Note: the PDK is modified. The flow below ran on IHP SG13G2 with a modified .lib file, in which the cells' delays, pin capacitances and power were randomly rescaled. The results are therefore not those of the original IHP SG13G2. The other PDK files (.lef, .gds, wire RC) are unchanged.

<file path="config.mk">
export PLATFORM = ihp-sg13g2
export DESIGN_NAME = dcache_controller
export DESIGN_NICKNAME = d
export VERILOG_FILES = /design/src/rtl/dcache_pkg.sv /design/src/rtl/dcache_line_array.sv /design/src/rtl/dcache_controller.sv
export SDC_FILE = /design/constraint.sdc
export NUM_CORES = 2
export LEC_CHECK = 0
export ABC_AREA = 1
export BUFFER_PORTS_ARGS = -buffer_cell sg13g2_buf_4
export CAP_MARGIN = 10
export CORE_ASPECT_RATIO = 2
export CORE_UTILIZATION = 65
export CTS_CLUSTER_DIAMETER = 30
export DETAILED_ROUTE_END_ITERATION = 10
export LIB_FILES = /design/modified/sg13g2_stdcell_typ_1p20V_25C.lib
export PLACE_DENSITY_LB_ADDON = 0.2
export SLEW_MARGIN = 20
export SYNTH_ARGS = -nofsm -noshare
export SYNTH_HDL_FRONTEND = slang
export SYNTH_SLANG_ARGS = --single-unit
</file>
<file path="constraint.sdc">
create_clock -name clk -period 8 [get_ports clk]
set_input_delay 0.4 -clock clk [delete_from_list [all_inputs] [get_ports clk]]
set_output_delay 0.4 -clock clk [all_outputs]
set_load 0.01 [all_outputs]
</file>
<file path="src/rtl/dcache_pkg.sv">
// Shared types and address-field helpers for the direct-mapped write-through data cache.
package dcache_pkg;

   typedef enum logic [1:0] {
      ST_IDLE   = 2'd0,
      ST_REFILL = 2'd1,
      ST_WRITE  = 2'd2
   } state_e;

   localparam int OFFSET_W       = 2;
   localparam int WORDS_PER_LINE = 4;
   localparam int DEF_NUM_LINES  = 16;
   localparam int INDEX_W        = $clog2(DEF_NUM_LINES);
   localparam int TAG_W          = 32 - 4 - INDEX_W;

   function automatic logic [OFFSET_W-1:0] addr_offset(input logic [31:0] addr);
      return addr[3:2];
   endfunction

   // Index and tag are returned full-width so callers with any line count can truncate.
   function automatic logic [31:0] addr_index(input logic [31:0] addr, input int index_w);
      return (addr >> 4) & ((32'd1 << index_w) - 32'd1);
   endfunction

   function automatic logic [31:0] addr_tag(input logic [31:0] addr, input int index_w);
      return addr >> (4 + index_w);
   endfunction

endpackage

</file>
<file path="src/rtl/dcache_line_array.sv">
// Valid/tag/data storage for the cache: combinational lookup, word and refill write ports,
// and asynchronous clearing of every valid bit.
module dcache_line_array
   import dcache_pkg::*;
#(
   parameter int NUM_LINES = 16,
   parameter int IDX_W     = $clog2(NUM_LINES),
   parameter int TG_W      = 28 - IDX_W
) (
   input  logic                clk,
   input  logic                rst_n,
   input  logic [IDX_W-1:0]    lk_idx_i,
   input  logic [TG_W-1:0]     lk_tag_i,
   input  logic [OFFSET_W-1:0] lk_off_i,
   output logic                lk_hit_o,
   output logic [31:0]         lk_rdata_o,
   input  logic                wr_en_i,
   input  logic [IDX_W-1:0]    wr_idx_i,
   input  logic [OFFSET_W-1:0] wr_off_i,
   input  logic [31:0]         wr_data_i,
   input  logic                rf_en_i,
   input  logic [IDX_W-1:0]    rf_idx_i,
   input  logic [OFFSET_W-1:0] rf_word_i,
   input  logic [31:0]         rf_data_i,
   input  logic                rf_last_i,
   input  logic [TG_W-1:0]     rf_tag_i
);

   logic            valid_q [NUM_LINES];
   logic [TG_W-1:0] tag_q   [NUM_LINES];
   logic [31:0]     data_q  [NUM_LINES][WORDS_PER_LINE];

   // A line only becomes valid once its final refill word lands, so an aborted refill leaves it invalid.
   for (genvar gi = 0; gi < NUM_LINES; gi++) begin : g_valid
      always_ff @(posedge clk or negedge rst_n) begin
         if (!rst_n) begin
            valid_q[gi] <= 1'b0;
         end else if (rf_en_i && rf_last_i && (rf_idx_i == IDX_W'(gi))) begin
            valid_q[gi] <= 1'b1;
         end
      end
   end

   always_ff @(posedge clk) begin
      if (wr_en_i) begin
         data_q[wr_idx_i][wr_off_i] <= wr_data_i;
      end
      if (rf_en_i) begin
         data_q[rf_idx_i][rf_word_i] <= rf_data_i;
         if (rf_last_i) begin
            tag_q[rf_idx_i] <= rf_tag_i;
         end
      end
   end

   assign lk_hit_o   = valid_q[lk_idx_i] && (tag_q[lk_idx_i] == lk_tag_i);
   assign lk_rdata_o = data_q[lk_idx_i][lk_off_i];

endmodule

</file>
<file path="src/rtl/dcache_controller.sv">
// Direct-mapped, write-through, no-write-allocate data cache controller with 4-word line refill
// and a fixed MEM_LATENCY access window per memory word.
module dcache_controller
   import dcache_pkg::*;
#(
   parameter int NUM_LINES   = 16,
   parameter int MEM_LATENCY = 2
) (
   input  logic        clk,
   input  logic        reset,
   input  logic        cpu_req_valid,
   input  logic        cpu_req_write,
   input  logic [31:0] cpu_req_addr,
   input  logic [31:0] cpu_req_wdata,
   output logic        cpu_req_ready,
   output logic        cpu_resp_valid,
   output logic [31:0] cpu_resp_rdata,
   output logic        mem_store_instruction,
   output logic [31:0] mem_address,
   output logic [31:0] mem_data_in,
   input  logic [31:0] mem_data_out,
   output logic [31:0] hit_count,
   output logic [31:0] miss_count
);

   localparam int IDX_W = $clog2(NUM_LINES);
   localparam int TG_W  = 28 - IDX_W;
   localparam int LAT_W = (MEM_LATENCY > 1) ? $clog2(MEM_LATENCY) : 1;
   localparam logic [LAT_W-1:0] LAT_LAST = LAT_W'(MEM_LATENCY - 1);

   state_e              state_q;
   logic [LAT_W-1:0]    lat_q;
   logic [1:0]          word_q;
   logic [31:0]         req_addr_q;
   logic [31:0]         resp_word_q;
   logic                resp_valid_q;
   logic [31:0]         resp_rdata_q;
   logic                store_q;
   logic [31:0]         mem_address_q;
   logic [31:0]         mem_data_in_q;
   logic [31:0]         hit_cnt_q;
   logic [31:0]         miss_cnt_q;

   logic                lk_hit;
   logic [31:0]         lk_rdata;
   logic                accept;
   logic                lat_last;
   logic [OFFSET_W-1:0] req_off;
   logic                unused_addr_bits;

   assign accept           = cpu_req_valid && (state_q == ST_IDLE);
   assign lat_last         = (lat_q == LAT_LAST);
   assign req_off          = addr_offset(req_addr_q);
   assign unused_addr_bits = ^cpu_req_addr[1:0];

   dcache_line_array #(
      .NUM_LINES (NUM_LINES),
      .IDX_W     (IDX_W),
      .TG_W      (TG_W)
   ) u_lines (
      .clk        (clk),
      .rst_n      (reset),
      .lk_idx_i   (IDX_W'(addr_index(cpu_req_addr, IDX_W))),
      .lk_tag_i   (TG_W'(addr_tag(cpu_req_addr, IDX_W))),
      .lk_off_i   (addr_offset(cpu_req_addr)),
      .lk_hit_o   (lk_hit),
      .lk_rdata_o (lk_rdata),
      .wr_en_i    (accept && cpu_req_write && lk_hit),
      .wr_idx_i   (IDX_W'(addr_index(cpu_req_addr, IDX_W))),
      .wr_off_i   (addr_offset(cpu_req_addr)),
      .wr_data_i  (cpu_req_wdata),
      .rf_en_i    ((state_q == ST_REFILL) && lat_last),
      .rf_idx_i   (IDX_W'(addr_index(req_addr_q, IDX_W))),
      .rf_word_i  (word_q),
      .rf_data_i  (mem_data_out),
      .rf_last_i  (word_q == 2'd3),
      .rf_tag_i   (TG_W'(addr_tag(req_addr_q, IDX_W)))
   );

   always_ff @(posedge clk or negedge reset) begin
      if (!reset) begin
         state_q       <= ST_IDLE;
         lat_q         <= '0;
         word_q        <= 2'd0;
         req_addr_q    <= 32'd0;
         resp_word_q   <= 32'd0;
         resp_valid_q  <= 1'b0;
         resp_rdata_q  <= 32'd0;
         store_q       <= 1'b0;
         mem_address_q <= 32'd0;
         mem_data_in_q <= 32'd0;
         hit_cnt_q     <= 32'd0;
         miss_cnt_q    <= 32'd0;
      end else begin
         resp_valid_q <= 1'b0;
         resp_rdata_q <= 32'd0;
         store_q      <= 1'b0;
         case (state_q)
            ST_IDLE: begin
               if (cpu_req_valid) begin
                  if (lk_hit) hit_cnt_q  <= hit_cnt_q + 32'd1;
                  else        miss_cnt_q <= miss_cnt_q + 32'd1;
                  req_addr_q <= {cpu_req_addr[31:2], 2'b00};
                  lat_q      <= '0;
                  if (cpu_req_write) begin
                     state_q       <= ST_WRITE;
                     mem_address_q <= {cpu_req_addr[31:2], 2'b00};
                     mem_data_in_q <= cpu_req_wdata;
                     store_q       <= (MEM_LATENCY == 1);
                  end else if (lk_hit) begin
                     resp_valid_q <= 1'b1;
                     resp_rdata_q <= lk_rdata;
                  end else begin
                     state_q       <= ST_REFILL;
                     word_q        <= 2'd0;
                     mem_address_q <= {cpu_req_addr[31:4], 4'b0000};
                  end
               end
            end
            ST_REFILL: begin
               if (lat_last) begin
                  lat_q <= '0;
                  if (word_q == req_off) resp_word_q <= mem_data_out;
                  // The requested word is forwarded from the fetch path, never re-read from the array.
                  if (word_q == 2'd3) begin
                     state_q      <= ST_IDLE;
                     resp_valid_q <= 1'b1;
                     resp_rdata_q <= (req_off == 2'd3) ? mem_data_out : resp_word_q;
                  end else begin
                     word_q        <= word_q + 2'd1;
                     mem_address_q <= {req_addr_q[31:4], word_q + 2'd1, 2'b00};
                  end
               end else begin
                  lat_q <= lat_q + LAT_W'(1);
               end
            end
            ST_WRITE: begin
               if (lat_last) begin
                  state_q      <= ST_IDLE;
                  resp_valid_q <= 1'b1;
               end else begin
                  lat_q   <= lat_q + LAT_W'(1);
                  store_q <= ((lat_q + LAT_W'(1)) == LAT_LAST);
               end
            end
            default: state_q <= ST_IDLE;
         endcase
      end
   end

   assign cpu_req_ready         = (state_q == ST_IDLE);
   assign cpu_resp_valid        = resp_valid_q;
   assign cpu_resp_rdata        = resp_rdata_q;
   assign mem_store_instruction = store_q;
   assign mem_address           = mem_address_q;
   assign mem_data_in           = mem_data_in_q;
   assign hit_count             = hit_cnt_q;
   assign miss_count            = miss_cnt_q;

endmodule
</file>
<file path="ihp-sg13g2_excerpts/config.mk">
# From ihp-sg13g2/config.mk (excerpt)
# The design's config.mk overrides what is set with ?=.
export DONT_USE_CELLS += \
sg13g2_lgcp_1 \
sg13g2_sighold \
sg13g2_slgcp_1 \
sg13g2_dfrbp_2
export CORE_MARGIN ?= 17.5
export PLACE_DENSITY ?= 0.65
export MIN_ROUTING_LAYER    ?= Metal2
export MAX_ROUTING_LAYER    ?= Metal5
</file>
<file path="ihp-sg13g2_excerpts/tech.lef">
# From ihp-sg13g2/lef/sg13g2_tech.lef (excerpt)
LAYER Metal2
  TYPE ROUTING ;
  DIRECTION VERTICAL ;
  PITCH 0.48 ;
  WIDTH 0.20 ;
END Metal2
LAYER Metal3
  TYPE ROUTING ;
  DIRECTION HORIZONTAL ;
  PITCH 0.42 ;
  WIDTH 0.20 ;
END Metal3
LAYER Metal4
  TYPE ROUTING ;
  DIRECTION VERTICAL ;
  PITCH 0.48 ;
  WIDTH 0.20 ;
END Metal4
LAYER Metal5
  TYPE ROUTING ;
  DIRECTION HORIZONTAL ;
  PITCH 0.42 ;
  WIDTH 0.20 ;
END Metal5
# From ihp-sg13g2/lef/sg13g2_stdcell.lef (excerpt)
SITE CoreSite
  CLASS CORE ;
  SIZE 0.48 BY 3.78 ;
END CoreSite
</file>
<file path="ihp-sg13g2_excerpts/setRC.tcl">
# From ihp-sg13g2/setRC.tcl (excerpt)
# kohm/um and pF/um, for estimates until the routed wires are extracted.
set_layer_rc -layer Metal2 -resistance 2.53519E-03 -capacitance 1.69121E-04
set_layer_rc -layer Metal3 -resistance 1.54329E-03 -capacitance 1.82832E-04
set_layer_rc -layer Metal4 -resistance 6.31424E-04 -capacitance 1.66454E-04
set_layer_rc -layer Metal5 -resistance 6.84051E-04 -capacitance 8.57431E-05
set_wire_rc -signal -resistance 2.07259E-03 -capacitance 1.73072E-04
set_wire_rc -clock -resistance 2.48603E-03 -capacitance 1.44812E-04
</file>
<file path="ihp-sg13g2_excerpts/modified/cells.lib">
/* modified .lib: these are not the original PDK's values */
/* An excerpt, not the whole library; the values are the modified ones that the flow read. Cells:
   for some kinds of gate, the type with the most total area after synthesis. It also covers part of
   the worst setup path after synthesis. Delay tables are given for some arcs of that path, cut to
   the rows and columns near its slews and loads. Where several tables fit an arc's edges, the
   slowest sets its delay; tables that set no delay on this path are left out. Further tables are
   examples, with their first few index points only. Everything else is left out. */
/* /design/modified/sg13g2_stdcell_typ_1p20V_25C.lib (modified) */
library (sg13g2_stdcell_typ_1p20V_25C) {
  delay_model : table_lookup;
  capacitive_load_unit (1,pf);
  leakage_power_unit : "1pW";
  time_unit : "1ns";
  voltage_unit : "1V";
  input_threshold_pct_fall : 50;
  input_threshold_pct_rise : 50;
  nom_voltage : 1.2;
  output_threshold_pct_fall : 50;
  output_threshold_pct_rise : 50;
  slew_lower_threshold_pct_fall : 20;
  slew_lower_threshold_pct_rise : 20;
  slew_upper_threshold_pct_fall : 80;
  slew_upper_threshold_pct_rise : 80;
  power_lut_template (POWER_7x7ds1) {
    variable_1 : input_transition_time;
    variable_2 : total_output_net_capacitance;
  }
  lu_table_template (TIMING_DELAY_7x7ds1) {
    variable_1 : input_net_transition;
    variable_2 : total_output_net_capacitance;
  }
  power_lut_template (passive_POWER_7x1ds1) {
    variable_1 : input_transition_time;
  }
  cell (sg13g2_a21o_1) {
    area : 12.7008;
    cell_leakage_power : 302.345;
    pin (X) {
      direction : "output";
      function : "((A1*A2)+B1)";
      timing () {
        related_pin : "A1";
        timing_sense : positive_unate;
        timing_type : combinational;
        cell_rise (TIMING_DELAY_7x7ds1) {
          index_1 ("0.0186, 0.0966");
          index_2 ("0.001, 0.0234");
          values ( \
            "0.12923, 0.242336", \
            "0.186629, 0.299934" \
          );
        }
      }
    }
    pin (A1) {
      direction : "input";
      capacitance : 0.00209254;
      rise_capacitance : 0.00208668;
      fall_capacitance : 0.0020984;
    }
    pin (A2) {
      direction : "input";
      capacitance : 0.00216165;
      rise_capacitance : 0.00219557;
      fall_capacitance : 0.00212773;
    }
    pin (B1) {
      direction : "input";
      capacitance : 0.00202636;
      rise_capacitance : 0.00207589;
      fall_capacitance : 0.00197683;
    }
  }
  cell (sg13g2_and3_1) {
    area : 12.7008;
    cell_leakage_power : 153.995;
    pin (X) {
      direction : "output";
      function : "(A*B*C)";
      timing () {
        related_pin : "A";
        timing_sense : positive_unate;
        timing_type : combinational;
        cell_rise (TIMING_DELAY_7x7ds1) {
          index_1 ("0.0186, 0.0966, 0.174");
          index_2 ("0.001, 0.0234, 0.039");
          values ( \
            "0.119568, 0.220126, 0.278596", \
            "0.161861, 0.263098, 0.321952", \
            "0.192649, 0.295928, 0.354811" \
          );
        }
      }
    }
    pin (A) {
      direction : "input";
      capacitance : 0.00245965;
      rise_capacitance : 0.00245274;
      fall_capacitance : 0.00246655;
    }
    pin (B) {
      direction : "input";
      capacitance : 0.00243898;
      rise_capacitance : 0.00247983;
      fall_capacitance : 0.00239812;
    }
    pin (C) {
      direction : "input";
      capacitance : 0.00244681;
      rise_capacitance : 0.00249931;
      fall_capacitance : 0.0023943;
    }
  }
  cell (sg13g2_buf_1) {
    area : 7.2576;
    cell_leakage_power : 126.865;
    pin (X) {
      direction : "output";
      function : "A";
    }
    pin (A) {
      direction : "input";
      capacitance : 0.00237656;
      rise_capacitance : 0.00240737;
      fall_capacitance : 0.00234575;
    }
  }
  cell (sg13g2_buf_2) {
    area : 9.072;
    pin (X) {
      direction : "output";
      function : "A";
      timing () {
        related_pin : "A";
        timing_sense : positive_unate;
        timing_type : combinational;
        cell_fall (TIMING_DELAY_7x7ds1) {
          index_1 ("0.0186, 0.0966, 0.174");
          index_2 ("0.001, 0.0468");
          values ( \
            "0.0738677, 0.148307", \
            "0.117768, 0.19378", \
            "0.14663, 0.224947" \
          );
        }
      }
    }
    pin (A) {
      direction : "input";
      capacitance : 0.00275022;
      rise_capacitance : 0.00279615;
      fall_capacitance : 0.0027043;
    }
  }
  cell (sg13g2_dfrbpq_1) {
    area : 48.9888;
    cell_leakage_power : 903.613;
    pin (Q) {
      direction : "output";
      function : "IQ";
      timing () {
        related_pin : "CLK";
        timing_sense : non_unate;
        timing_type : rising_edge;
        cell_rise (TIMING_DELAY_7x7ds1) {
          index_1 ("0.0186, 0.0966, 0.174");
          index_2 ("0.001, 0.0234, 0.039");
          values ( \
            "0.181322, 0.257005, 0.307252", \
            "0.224904, 0.301254, 0.351635", \
            "0.25468, 0.33089, 0.381258" \
          );
        }
      }
    }
    pin (CLK) {
      direction : "input";
      capacitance : 0.00254811;
      rise_capacitance : 0.0027318;
      fall_capacitance : 0.00233379;
      internal_power () {
        rise_power (passive_POWER_7x1ds1) {
          index_1 ("0.0186, 0.0966");
          values ( \
            "0.0101631, 0.00980766" \
          );
        }
      }
    }
    pin (D) {
      direction : "input";
      capacitance : 0.00130605;
      rise_capacitance : 0.00129677;
      fall_capacitance : 0.00131534;
    }
    pin (RESET_B) {
      direction : "input";
      capacitance : 0.00467973;
      rise_capacitance : 0.00468886;
      fall_capacitance : 0.00467211;
    }
    ff (IQ,IQN) {
      clear : "RESET_B'";
      clocked_on : "CLK";
      next_state : "D";
    }
  }
  cell (sg13g2_inv_1) {
    area : 5.4432;
    cell_leakage_power : 102.065;
    pin (Y) {
      direction : "output";
      function : "!(A)";
    }
    pin (A) {
      direction : "input";
      capacitance : 0.0028101;
      rise_capacitance : 0.00286082;
      fall_capacitance : 0.0027594;
    }
  }
  cell (sg13g2_inv_2) {
    area : 7.2576;
    pin (Y) {
      direction : "output";
      function : "!(A)";
      timing () {
        related_pin : "A";
        timing_sense : negative_unate;
        timing_type : combinational;
        cell_fall (TIMING_DELAY_7x7ds1) {
          index_1 ("0.0186, 0.0966");
          index_2 ("0.001, 0.0468, 0.078");
          values ( \
            "0.0174758, 0.0723836, 0.107218", \
            "0.0345603, 0.118421, 0.15659" \
          );
        }
      }
    }
    pin (A) {
      direction : "input";
      capacitance : 0.00556138;
      rise_capacitance : 0.00566087;
      fall_capacitance : 0.00546188;
    }
  }
  cell (sg13g2_mux2_1) {
    area : 18.144;
    cell_leakage_power : 258.656;
    pin (X) {
      direction : "output";
      function : "(!S*A0)+(S*A1)";
      timing () {
        related_pin : "A0";
        timing_sense : positive_unate;
        timing_type : combinational;
        cell_rise (TIMING_DELAY_7x7ds1) {
          index_1 ("0.0186, 0.0966");
          index_2 ("0.001, 0.0234, 0.039");
          values ( \
            "0.100314, 0.189982, 0.246345", \
            "0.145406, 0.235497, 0.291982" \
          );
        }
      }
    }
    pin (A0) {
      direction : "input";
      capacitance : 0.00225225;
      rise_capacitance : 0.00228664;
      fall_capacitance : 0.00221784;
    }
    pin (A1) {
      direction : "input";
      capacitance : 0.00233653;
      rise_capacitance : 0.00237079;
      fall_capacitance : 0.00230228;
    }
    pin (S) {
      direction : "input";
      capacitance : 0.00409075;
      rise_capacitance : 0.00412824;
      fall_capacitance : 0.00405326;
    }
  }
  cell (sg13g2_nand2_1) {
    area : 7.2576;
    cell_leakage_power : 164.116;
    pin (Y) {
      direction : "output";
      function : "!(A*B)";
      internal_power () {
        related_pin : "B";
        rise_power (POWER_7x7ds1) {
          index_1 ("0.0186, 0.0966");
          index_2 ("0.001, 0.0234");
          values ( \
            "0.00128516, 0.00138236", \
            "0.00118465, 0.00129268" \
          );
        }
      }
    }
    pin (A) {
      direction : "input";
      capacitance : 0.00242418;
      rise_capacitance : 0.00245922;
      fall_capacitance : 0.00238914;
    }
    pin (B) {
      direction : "input";
      capacitance : 0.00250162;
      rise_capacitance : 0.00260067;
      fall_capacitance : 0.00240257;
    }
  }
  cell (sg13g2_nand3_1) {
    area : 9.072;
    pin (Y) {
      direction : "output";
      function : "!(A*B*C)";
      timing () {
        related_pin : "A";
        timing_sense : negative_unate;
        timing_type : combinational;
        cell_fall (TIMING_DELAY_7x7ds1) {
          index_1 ("0.0186, 0.0966");
          index_2 ("0.001, 0.0234");
          values ( \
            "0.0461261, 0.189255", \
            "0.0728916, 0.227935" \
          );
        }
      }
    }
    pin (A) {
      direction : "input";
      capacitance : 0.00241901;
      rise_capacitance : 0.00244922;
      fall_capacitance : 0.00238879;
    }
    pin (B) {
      direction : "input";
      capacitance : 0.00252797;
      rise_capacitance : 0.00261652;
      fall_capacitance : 0.00243942;
    }
    pin (C) {
      direction : "input";
      capacitance : 0.0025025;
      rise_capacitance : 0.00260421;
      fall_capacitance : 0.0024008;
    }
  }
  cell (sg13g2_nor2_2) {
    area : 10.8864;
    pin (Y) {
      direction : "output";
      function : "!(A+B)";
      timing () {
        related_pin : "B";
        timing_sense : negative_unate;
        timing_type : combinational;
        cell_rise (TIMING_DELAY_7x7ds1) {
          index_1 ("0.0186, 0.0966");
          index_2 ("0.001, 0.0234, 0.039");
          values ( \
            "0.0534247, 0.170826, 0.249357", \
            "0.088726, 0.229176, 0.309471" \
          );
        }
      }
    }
    pin (A) {
      direction : "input";
      capacitance : 0.00446856;
      rise_capacitance : 0.00443335;
      fall_capacitance : 0.00450376;
    }
    pin (B) {
      direction : "input";
      capacitance : 0.00431533;
      rise_capacitance : 0.00442836;
      fall_capacitance : 0.00420228;
    }
  }
  cell (sg13g2_nor2b_2) {
    area : 12.7008;
    cell_leakage_power : 324.166;
    pin (Y) {
      direction : "output";
      function : "!(A+!B_N)";
    }
    pin (A) {
      direction : "input";
      capacitance : 0.00436717;
      rise_capacitance : 0.00448754;
      fall_capacitance : 0.0042468;
    }
    pin (B_N) {
      direction : "input";
      capacitance : 0.00206396;
      rise_capacitance : 0.00209827;
      fall_capacitance : 0.00202966;
    }
  }
  cell (sg13g2_o21ai_1) {
    area : 9.072;
    cell_leakage_power : 191.226;
    pin (Y) {
      direction : "output";
      function : "!((A1+A2)*B1)";
      timing () {
        related_pin : "A1";
        timing_sense : negative_unate;
        timing_type : combinational;
        cell_rise (TIMING_DELAY_7x7ds1) {
          index_1 ("0.0186, 0.0966, 0.174");
          index_2 ("0.001, 0.0234");
          values ( \
            "0.0855571, 0.286243", \
            "0.122046, 0.327721", \
            "0.145772, 0.363219" \
          );
        }
      }
      internal_power () {
        related_pin : "B1";
        rise_power (POWER_7x7ds1) {
          index_1 ("0.0186, 0.0966");
          index_2 ("0.001, 0.0234, 0.039");
          values ( \
            "0.00165709, 0.00215961, 0.00215215", \
            "0.00150703, 0.00192866, 0.00196679" \
          );
        }
      }
    }
    pin (A1) {
      direction : "input";
      capacitance : 0.00276467;
      rise_capacitance : 0.00284063;
      fall_capacitance : 0.00268871;
    }
    pin (A2) {
      direction : "input";
      capacitance : 0.00273929;
      rise_capacitance : 0.00289258;
      fall_capacitance : 0.002586;
    }
    pin (B1) {
      direction : "input";
      capacitance : 0.0026319;
      rise_capacitance : 0.00270569;
      fall_capacitance : 0.0025581;
    }
  }
  cell (sg13g2_tiehi) {
    area : 7.2576;
    cell_leakage_power : 61.5501;
    pin (L_HI) {
      direction : "output";
      function : "1";
    }
  }
  cell (sg13g2_xnor2_1) {
    area : 14.5152;
    cell_leakage_power : 438.226;
    pin (Y) {
      direction : "output";
      function : "!(A^B)";
      timing () {
        related_pin : "B";
        timing_sense : positive_unate;
        timing_type : combinational;
        when : "A";
        cell_fall (TIMING_DELAY_7x7ds1) {
          index_1 ("0.0186, 0.0966");
          index_2 ("0.001, 0.0234");
          values ( \
            "0.110068, 0.249681", \
            "0.159056, 0.30236" \
          );
        }
      }
    }
    pin (A) {
      direction : "input";
      capacitance : 0.00517205;
      rise_capacitance : 0.00520258;
      fall_capacitance : 0.00514151;
    }
    pin (B) {
      direction : "input";
      capacitance : 0.00468125;
      rise_capacitance : 0.00470084;
      fall_capacitance : 0.00466165;
    }
  }
}
</file>
Results with the modified .lib:
# [Word level (Yosys, flattened, before mapping)]
# Memory sizes are Yosys's and may differ from the RTL's.
# Index checks and enable logic that the tools add are counted.
# W data, S select, Z words.
[word_totals] inputBits=100 output_inout_bits=163 ramBits=2432 ff_bits=245 n_memories=2 wordCells=167
[mem_list] name="u_lines.data_q" words=16 width=128 read_ports=1 rd_clocked_by_memory_dff=0 write_ports=1 line="dcache_line_array.sv:31" text="logic [31:0] data_q [NUM_LINES][WORDS_PER_LINE];"
[mem_list] name="u_lines.tag_q" words=16 width=24 read_ports=1 rd_clocked_by_memory_dff=0 write_ports=1 line="dcache_line_array.sv:30" text="logic [TG_W-1:0] tag_q [NUM_LINES];"
[classes] add_sub_neg=4 n_bitwise=4 eq_ne=29 magnitude_cmp=5 reduce_logical=38 n_mux=57
[op_table] operator="$mux W128" count=4
[op_table] operator="$mux W32" count=15
[op_table] operator="$demux W32 S2" count=2
[op_table] operator="$pmux W32 S2" count=2
[op_table] operator="$reduce_or A128 Y1" count=1
[op_table] operator="$add A32 B1 Y32 const B" count=2
[op_table] operator="$bmux W32 S2" count=1
[op_table] operator="$eq A4 B4 Y1 const B" count=8
[op_table] operator="$eq A24 B24 Y1" count=1
[op_table] operator="$logic_and A1 B1 Y1" count=24
[op_table] operator="$mux W2" count=11
[op_table] operator="$eq A4 B3 Y1 const B" count=4
[op_table] operator="$mux W1" count=16
[op_table] operator="$ne A2 B2 Y1 const B" count=6
[op_table] operator="$reduce_and A3 Y1" count=4
[op_table] operator="$reduce_and A5 Y1" count=2
[op_table] operator="$eq A4 B2 Y1 const B" count=2
[op_table] operator="$eq A2 B2 Y1 const B" count=3
[op_table] operator="$ge A3 B3 Y1 const B" count=2
[op_table] operator="$lt A3 B1 Y1 const B" count=2
[op_table] operator="$not A2 Y3" count=2
[op_table] operator="$pmux W1 S3" count=2
[op_table] operator="$pmux W2 S3" count=1
[op_table] operator="$reduce_and A6 Y1" count=1
[op_table] operator="other kinds (18)" count=19

# [Longest topological paths before layout]
[logic_depth] word_depth=9 depth_mapped=34 ltp_nobuf=30

# [Modules after synthesis]
# From an unflattened synthesis, not the netlist that was laid out.
[hier_totals] cells_unflattened=19859 area_unflattened_um2=291223.9
[modules_own_cells] module="dcache_line_array" seq_area_each_um2=119924.6 area_each_um2=272961.9 n_inst=1 cells_per_inst=18887
[modules_own_cells] module="dcache_controller" seq_area_each_um2=11120.5 area_each_um2=18261.9 n_inst=1 cells_per_inst=972

# [Worst setup path after synthesis]
# Ideal clock, no wire load.
[synth_path] kind="input to register" from="input cpu_req_addr[6]" to="register hit_cnt_q[27], in the netlist hit_count[27]" cell_stages=29 n_path_buf=10 setup_slack_ns=5.030 arrival_ns=2.820 t_required_ns=7.850 setup_ns=0.150 cell_sequence="buf_4 -> inv_2 -> buf_8 -> buf_8 -> buf_8 -> buf_4 -> buf_8 -> nand2_1 -> nand3_1 -> nand3_1 -> nand3_1 -> nand2_1 -> nand2_1 -> nand2b_1 -> nor2_1 -> nand3_1 -> inv_2 -> nand4_1 -> buf_2 -> inv_2 -> nand4_1 -> buf_4 -> inv_2 -> nand4_1 -> buf_4 -> nor2_2 -> buf_8 -> nand2_2 -> xnor2_1"
[synth_between] elab_chain_cells=6 word_cells_on_any_way=8 classes_between="1 x eq/ne; 3 x mux; 1 x bitwise; 2 x reduce/logical; 1 x memory"
[synth_rtl] element="start, declared" line="dcache_controller.sv:13" text="input logic [31:0] cpu_req_addr,"
[synth_rtl] element="parallel branches: the longest is 4 deep, another holds $mem_v2 Z16 W24"
[synth_rtl] element="$logic_and A1 B1 Y1 *" line="dcache_line_array.sv:56" text="assign lk_hit_o = valid_q[lk_idx_i] && (tag_q[lk_idx_i] == lk_tag_i);"
[synth_rtl] element="$reduce_and A3 Y1 (no source line) *"
[synth_rtl] element="end signal, assigned" line="dcache_controller.sv:101" text="if (lk_hit) hit_cnt_q <= hit_cnt_q + 32'd1;"
[synth_rtl] element="end, declared" line="dcache_controller.sv:41" text="logic [31:0] hit_cnt_q;"
# Every way passes the cells marked *. The select of a mux whose other input is x is not followed.
# A chain may end at the register's enable or synchronous reset.

# [Final worst setup path]
[layout_path] from="input cpu_req_addr[6]" to="memory u_lines.data_q[10][39] (netlist name)"
[layout_between] elab_chain_cells=9 word_cells_on_any_way=12 classes_between="1 x eq/ne; 7 x mux; 1 x bitwise; 2 x reduce/logical; 1 x memory"
[layout_rtl] element="parallel branches: the longest is 9 deep, another holds $mem_v2 Z16 W24"
[layout_rtl] element="end, declared" line="dcache_line_array.sv:31"
# Several ways; the timed one is not identified. The select of a mux whose other input is x is not followed.

# [The excerpt's cells in the synthesized netlist]
[synth_cell_usage] cell="dfrbpq_1" count=2675 area_um2=131045.0
[synth_cell_usage] cell="nand2_1" count=4623 area_um2=33551.9
[synth_cell_usage] cell="o21ai_1" count=2623 area_um2=23795.9
[synth_cell_usage] cell="nand3_1" count=1925 area_um2=17463.6
[synth_cell_usage] cell="inv_1" count=2109 area_um2=11479.7
[synth_cell_usage] cell="buf_1" count=799 area_um2=5798.8
[synth_cell_usage] cell="mux2_1" count=312 area_um2=5660.9
[synth_cell_usage] cell="a21o_1" count=361 area_um2=4585.0
[synth_cell_usage] cell="buf_2" count=137 area_um2=1242.9
[synth_cell_usage] cell="xnor2_1" count=49 area_um2=711.2
[synth_cell_usage] cell="inv_2" count=38 area_um2=275.8
[synth_cell_usage] cell="nor2b_2" count=7 area_um2=88.9
[synth_cell_usage] cell="and3_1" count=4 area_um2=50.8
[synth_cell_usage] cell="nor2_2" count=1 area_um2=10.9
[synth_cell_usage] cell="tiehi" count=1 area_um2=7.3
[synth_cell_usage] cell="other types (14)" count=712 area_um2=11245.6
[synth_cell_usage] cell="all cells" count=16376 area_um2=247014.2

# [Slew, load and delay along the worst setup path after synthesis]
# Ideal clock, no wire load.
[synth_launch] kind="input to register" input_arrival_ns=0.4000
[synth_path_arcs] cell="buf_4" arc="A -> X" edges="rise -> rise" in_slew_ns=0.0000 output_load_pF=0.0450 arc_delay_ns=0.1170 t_out_ns=0.5170
[synth_path_arcs] cell="inv_2" arc="A -> Y" edges="rise -> fall" in_slew_ns=0.0731 output_load_pF=0.0088 arc_delay_ns=0.0423 t_out_ns=0.5593
[synth_path_arcs] cell="buf_8" arc="A -> X" edges="fall -> fall" in_slew_ns=0.0293 output_load_pF=0.0391 arc_delay_ns=0.0987 t_out_ns=0.6580
[synth_path_arcs] cell="buf_8" arc="A -> X" edges="fall -> fall" in_slew_ns=0.0368 output_load_pF=0.0396 arc_delay_ns=0.1033 t_out_ns=0.7613
[synth_path_arcs] cell="buf_8" arc="A -> X" edges="fall -> fall" in_slew_ns=0.0373 output_load_pF=0.0253 arc_delay_ns=0.0974 t_out_ns=0.8588
[synth_path_arcs] cell="buf_4" arc="A -> X" edges="fall -> fall" in_slew_ns=0.0310 output_load_pF=0.0368 arc_delay_ns=0.1129 t_out_ns=0.9717
[synth_path_arcs] cell="buf_8" arc="A -> X" edges="fall -> fall" in_slew_ns=0.0518 output_load_pF=0.0239 arc_delay_ns=0.1052 t_out_ns=1.0769
[synth_path_arcs] cell="nand2_1" arc="A -> Y" edges="fall -> rise" in_slew_ns=0.0310 output_load_pF=0.0024 arc_delay_ns=0.0320 t_out_ns=1.1089
[synth_path_arcs] cell="nand3_1" arc="A -> Y" edges="rise -> fall" in_slew_ns=0.0256 output_load_pF=0.0024 arc_delay_ns=0.0578 t_out_ns=1.1666
[synth_path_arcs] cell="nand3_1" arc="B -> Y" edges="fall -> rise" in_slew_ns=0.0516 output_load_pF=0.0026 arc_delay_ns=0.0485 t_out_ns=1.2152
[synth_path_arcs] cell="nand3_1" arc="B -> Y" edges="rise -> fall" in_slew_ns=0.0368 output_load_pF=0.0024 arc_delay_ns=0.0714 t_out_ns=1.2866
[synth_path_arcs] cell="nand2_1" arc="B -> Y" edges="fall -> rise" in_slew_ns=0.0513 output_load_pF=0.0026 arc_delay_ns=0.0445 t_out_ns=1.3310
[synth_path_arcs] cell="[... 5 more ...]"
[synth_path_arcs] cell="nand4_1" arc="B -> Y" edges="rise -> fall" in_slew_ns=0.0446 output_load_pF=0.0027 arc_delay_ns=0.0982 t_out_ns=1.7905
[synth_path_arcs] cell="buf_2" arc="A -> X" edges="fall -> fall" in_slew_ns=0.0774 output_load_pF=0.0167 arc_delay_ns=0.1329 t_out_ns=1.9234
[synth_path_arcs] cell="inv_2" arc="A -> Y" edges="fall -> rise" in_slew_ns=0.0484 output_load_pF=0.0098 arc_delay_ns=0.0390 t_out_ns=1.9624
[synth_path_arcs] cell="nand4_1" arc="A -> Y" edges="rise -> fall" in_slew_ns=0.0329 output_load_pF=0.0037 arc_delay_ns=0.0881 t_out_ns=2.0504
[synth_path_arcs] cell="buf_4" arc="A -> X" edges="fall -> fall" in_slew_ns=0.0923 output_load_pF=0.0144 arc_delay_ns=0.1297 t_out_ns=2.1801
[synth_path_arcs] cell="inv_2" arc="A -> Y" edges="fall -> rise" in_slew_ns=0.0345 output_load_pF=0.0024 arc_delay_ns=0.0236 t_out_ns=2.2037
[synth_path_arcs] cell="nand4_1" arc="A -> Y" edges="rise -> fall" in_slew_ns=0.0161 output_load_pF=0.0037 arc_delay_ns=0.0819 t_out_ns=2.2857
[synth_path_arcs] cell="buf_4" arc="A -> X" edges="fall -> fall" in_slew_ns=0.0861 output_load_pF=0.0197 arc_delay_ns=0.1306 t_out_ns=2.4162
[synth_path_arcs] cell="nor2_2" arc="B -> Y" edges="fall -> rise" in_slew_ns=0.0388 output_load_pF=0.0091 arc_delay_ns=0.1074 t_out_ns=2.5237
[synth_path_arcs] cell="buf_8" arc="A -> X" edges="rise -> rise" in_slew_ns=0.1011 output_load_pF=0.0167 arc_delay_ns=0.1227 t_out_ns=2.6463
[synth_path_arcs] cell="nand2_2" arc="A -> Y" edges="rise -> fall" in_slew_ns=0.0312 output_load_pF=0.0074 arc_delay_ns=0.0480 t_out_ns=2.6944
[synth_path_arcs] cell="xnor2_1" arc="B -> Y" edges="fall -> fall" in_slew_ns=0.0399 output_load_pF=0.0013 arc_delay_ns=0.1254 t_out_ns=2.8198
[synth_capture] arrival_ns=2.8198 t_required_ns=7.8498 setup_slack_ns=5.0301

Results with the modified .lib:
==> impl_results.md <==
* Failing checks: max-fanout violations
* Fmax at around 160 MHz
* Main flop type after synthesis: dfrbpq_1
* Synthesized area at 247000 sq um
* WL final at 574000 microns
* Largest family of logic cells by synthesized area: simple AND/OR/NAND/NOR gates
* CP Class: input port to flop
* Metal2 WL at 301000 microns
* Critical Path Sink Type: flop
* CP dominant cell by count: buf_1
* Top Family by Delay on Critical Path: buffers and inverters
* Worst-path clk slew at approximately 0.030 ns
* Tmin final at 6.12 ns
* Yosys warning total at 1
* PortBufs at 258
* Drt first pass iters at 5
* Number of cells after detailed placement at 19600
* Static leakage at 9400 nW
* Final #Nets at about 20000
* Antenna viol nets, final at 0
* Mux share of post-synthesis cell area at 2.29%
* CTS buffer count at 611
* Pins over their fanout limit at 8
* Ant diodes at 0
* Simple-gate area share of the yosys netlist at between 20% and 30%
* Complex-gate fraction of the synthesized area at 11.5%
* Rows at between 200 and 250
* First DRT Iteration DRCs at roughly 12000
* DR vias at 123000
* #FFs+latches synth at 2675
* Initial Utilization at 65.3%
* Die Y at ~910 microns
* Power Density at roughly 140 nW/um^2
* CTS tree: done
* First-pass GRT wire length at 853000 microns
* Final Instance Count excl. Fillers at 20600
* Maximum Capacitance Violations at 0
* Total grt overflow at 0
* Clock latency on the worst-skew pair at 0.62 ns
* Placer Congestion at 0.510
* Unrepaired setup endpoints after global routing: no
* CP Buf/Inv Count at 14
* Initial antenna violation count at 2
* Setup ws final at approximately 1.9 ns
* P&R area growth vs syn at 21.8%
* Clk sinks at 2675
* Htree depth at 7
* Yosys cell types at 29
* Period utilization at between 70% and 80%
* Worst slew margin at 46.6%
* Vias per cell at 5.99
* Setup WS pre-CTS at 1.37 ns
* CP Max Fanout at 8
* HP Class: input port to flop
* Layout cell share with drive strength beyond 1 at 6.28%
* Syn_area_per_cell at roughly 15 sq um
* Clk buf depth at 4
* Total negative slack at 0 ns
* Drt wl/cell at around 28 microns
* Root Driver: buf_16
* All-Layer GR Usage at 16.9%
* Detailed-placement wirelength estimate at 428000 microns
* Critical Path RT at roughly 8.4 ns
* CP peak stage delay at roughly 0.64 ns
* Skew final at approximately 0.028 ns
* Data arrival, critical path at 6.55 ns
* Final setup fails at 0
* Vias in the first global route at 113000
* Post-Syn Instances at 16400
* Die W at around 470 microns
* Die area at 427000 sq um
* Residual DRC count at 0
* Metal3 wire length at 204000 microns
* Tapcells at 0
* Worst vdd ir at 0.00710 V
* Register area share after synthesis at a little over half
* Max Slew Vio Count at 0
* Metal4 wire length at about 69000 microns
* Top-Level Pins at between 200 and 300
* Worst-margin pin slew at 1.34 ns
* Post-synthesis xor/xnor area fraction at 0.347%
* Final hold vios at 0
* Slowest stage cell on the critical path: nand4_1
* Startpoint Class: input port
* Core ar. at 379000 sq um
* Largest net degree at the start of global routing at 17
* Status: complete, but fails checks
[kinds of logic (layout without fill, tap and decap cells)]
logic type,count (synthesis),in the layout
multiplexers,312,312
XOR/XNOR,59,59
AND/OR/NAND/NOR,6724,6724
flip-flops,2675,2675
buffers and inverters,3613,5398
AO/OA/AOI/OAI,2991,2991
other,2,2434
[worst reg2reg max path, stage delays in order, from the launching register on]
cell and delay, ns:
dfrbpq_1 0.23, nand2b_1 0.09, nand3_1 0.08, nand2_1 0.06, nand2_1 0.06, nand3_1 0.07, nand2_1 0.07, nand2_1 0.25
nand2_1 0.11, inv_1 0.05, nand2_1 0.05, inv_1 0.03, nand3_1 0.33, nor2_1 0.42, nand4_1 0.64, o21ai_1 0.59
buf_1 0.30, buf_1 0.22, nand2_1 0.13, inv_1 0.24, buf_1 0.41, buf_1 0.31, buf_1 0.21, nand2_1 0.08
o21ai_1 0.07
[what timing repair did]
item | 4_1_cts | 5_1_grt
setup buffers | 0 | 0
hold buffers | 90 | 0
resized for setup | 0 | 0
hold endpoints to repair | 137 | 0
[final timing paths]
kind                                 startpoint                     end  slack, ns  depth (start not counted)
max                             cpu_req_addr[6]  u_lines.data_q[10][39]       1.88                         29
min                             cpu_req_addr[3]          mem_address[3]       0.21                          4
max reg2reg                u_lines.tag_q[3][21]  u_lines.data_q[10][39]       2.75                         24
min reg2reg                 u_lines.valid_q[12]     u_lines.valid_q[12]       0.32                          2
max in group asynchronous                 reset         mem_data_in[27]       6.06                          6
min in group asynchronous                 reset          miss_count[23]       0.22                          1
[power breakdown]
group          switching (W)  total [W]  internal [W]
registers           0.000568     0.0199        0.0193
clock network        0.00523     0.0186        0.0133
logic                0.00339    0.00514       0.00174
total                0.00918     0.0436        0.0344
[flip-flops by register name, summed over array words and instances, names as in the netlist]
register and flops:
word_q 2, cpu_resp_rdata 32, u_lines.valid_q 16, u_lines.data_q 2048, mem_data_in 32, resp_word_q 32
mem_address 30, lat_last 1, state_q 2, mem_store_instruction 1, req_addr_q 30, hit_count 32
u_lines.tag_q 384, cpu_resp_valid 1, miss_count 32
[cell usage in the layout, fill, tap and decap left out, drive strengths merged]
cell type / netlist / routed
tielo: 1 / 2
dlygate4sd3: 0 / 90
buf: 1458 / 2996
a22oi: 1 / 1
nand4: 55 / 55
mux2: 312 / 312
inv: 2155 / 2312
nor2: 7 / 7
nor4: 1 / 1
o21ai: 2623 / 2623
tiehi: 1 / 2432
dfrbpq: 2675 / 2675
nand2b: 91 / 91
a21oi: 6 / 6
a21o: 361 / 361
nand2: 4628 / 4628
xor2: 10 / 10
and3: 4 / 4
nand3: 1925 / 1925
nor2b: 13 / 13
xnor2: 49 / 49
[cell usage after synthesis, types with 10 or more instances]
| cell | instances | share of area (%) |
|---|---|---|
| buf_8 | 195 | 1.9 |
| a21o_1 | 361 | 1.9 |
| buf_1 | 799 | 2.3 |
| mux2_1 | 312 | 2.3 |
| nand2b_1 | 91 | 0.33 |
| inv_2 | 38 | 0.11 |
| nand2_1 | 4623 | 14 |
| xor2_1 | 10 | 0.059 |
| dfrbpq_1 | 2675 | 53 |
| nand4_1 | 55 | 0.24 |
| xnor2_1 | 49 | 0.29 |
| nand3_1 | 1925 | 7.1 |
| o21ai_1 | 2623 | 9.6 |
| inv_1 | 2109 | 4.6 |
| buf_2 | 137 | 0.50 |
| buf_4 | 327 | 1.9 |
[layer usage]
metal | GRT usage (%) | share of wire (%) | vias to the layer above
Metal5 | 0 | 0.11 | -
Metal3 | 21.2 | 35 | 7361
Metal2 | 46.6 | 52 | 55900
Metal4 | 2.40 | 12 | 86
Metal1 | - | - | 59900
[cell type report]
type                    instances  area, sq um
multi-input cells           10100        87700
tie cells                    2434        17700
inverters                    2155        11800
clock inverters               157         1390
repair buffers               2295        19400
flip-flops and latches       2675       131000
clock buffers                 791        31900
fillers                     14900        77500
[per-stage QoR]
stage | area, sq um | util [%] | total power, W | hold WS (ns)
2_1_floorplan | 265000 | - | 0.0231 | 0.295
3_3_place_gp | 266000 | 70.3 | 0.0246 | 0.308
3_5_place_dp | 266000 | 70.3 | 0.0248 | 0.310
4_1_cts | 301000 | 79.5 | 0.0434 | 0.0189
5_1_grt | 301000 | 79.5 | 0.0448 | 0.0369
6_report | 301000 | 79.5 | 0.0436 | 0.212
Power figures use the tool's default switching activity.
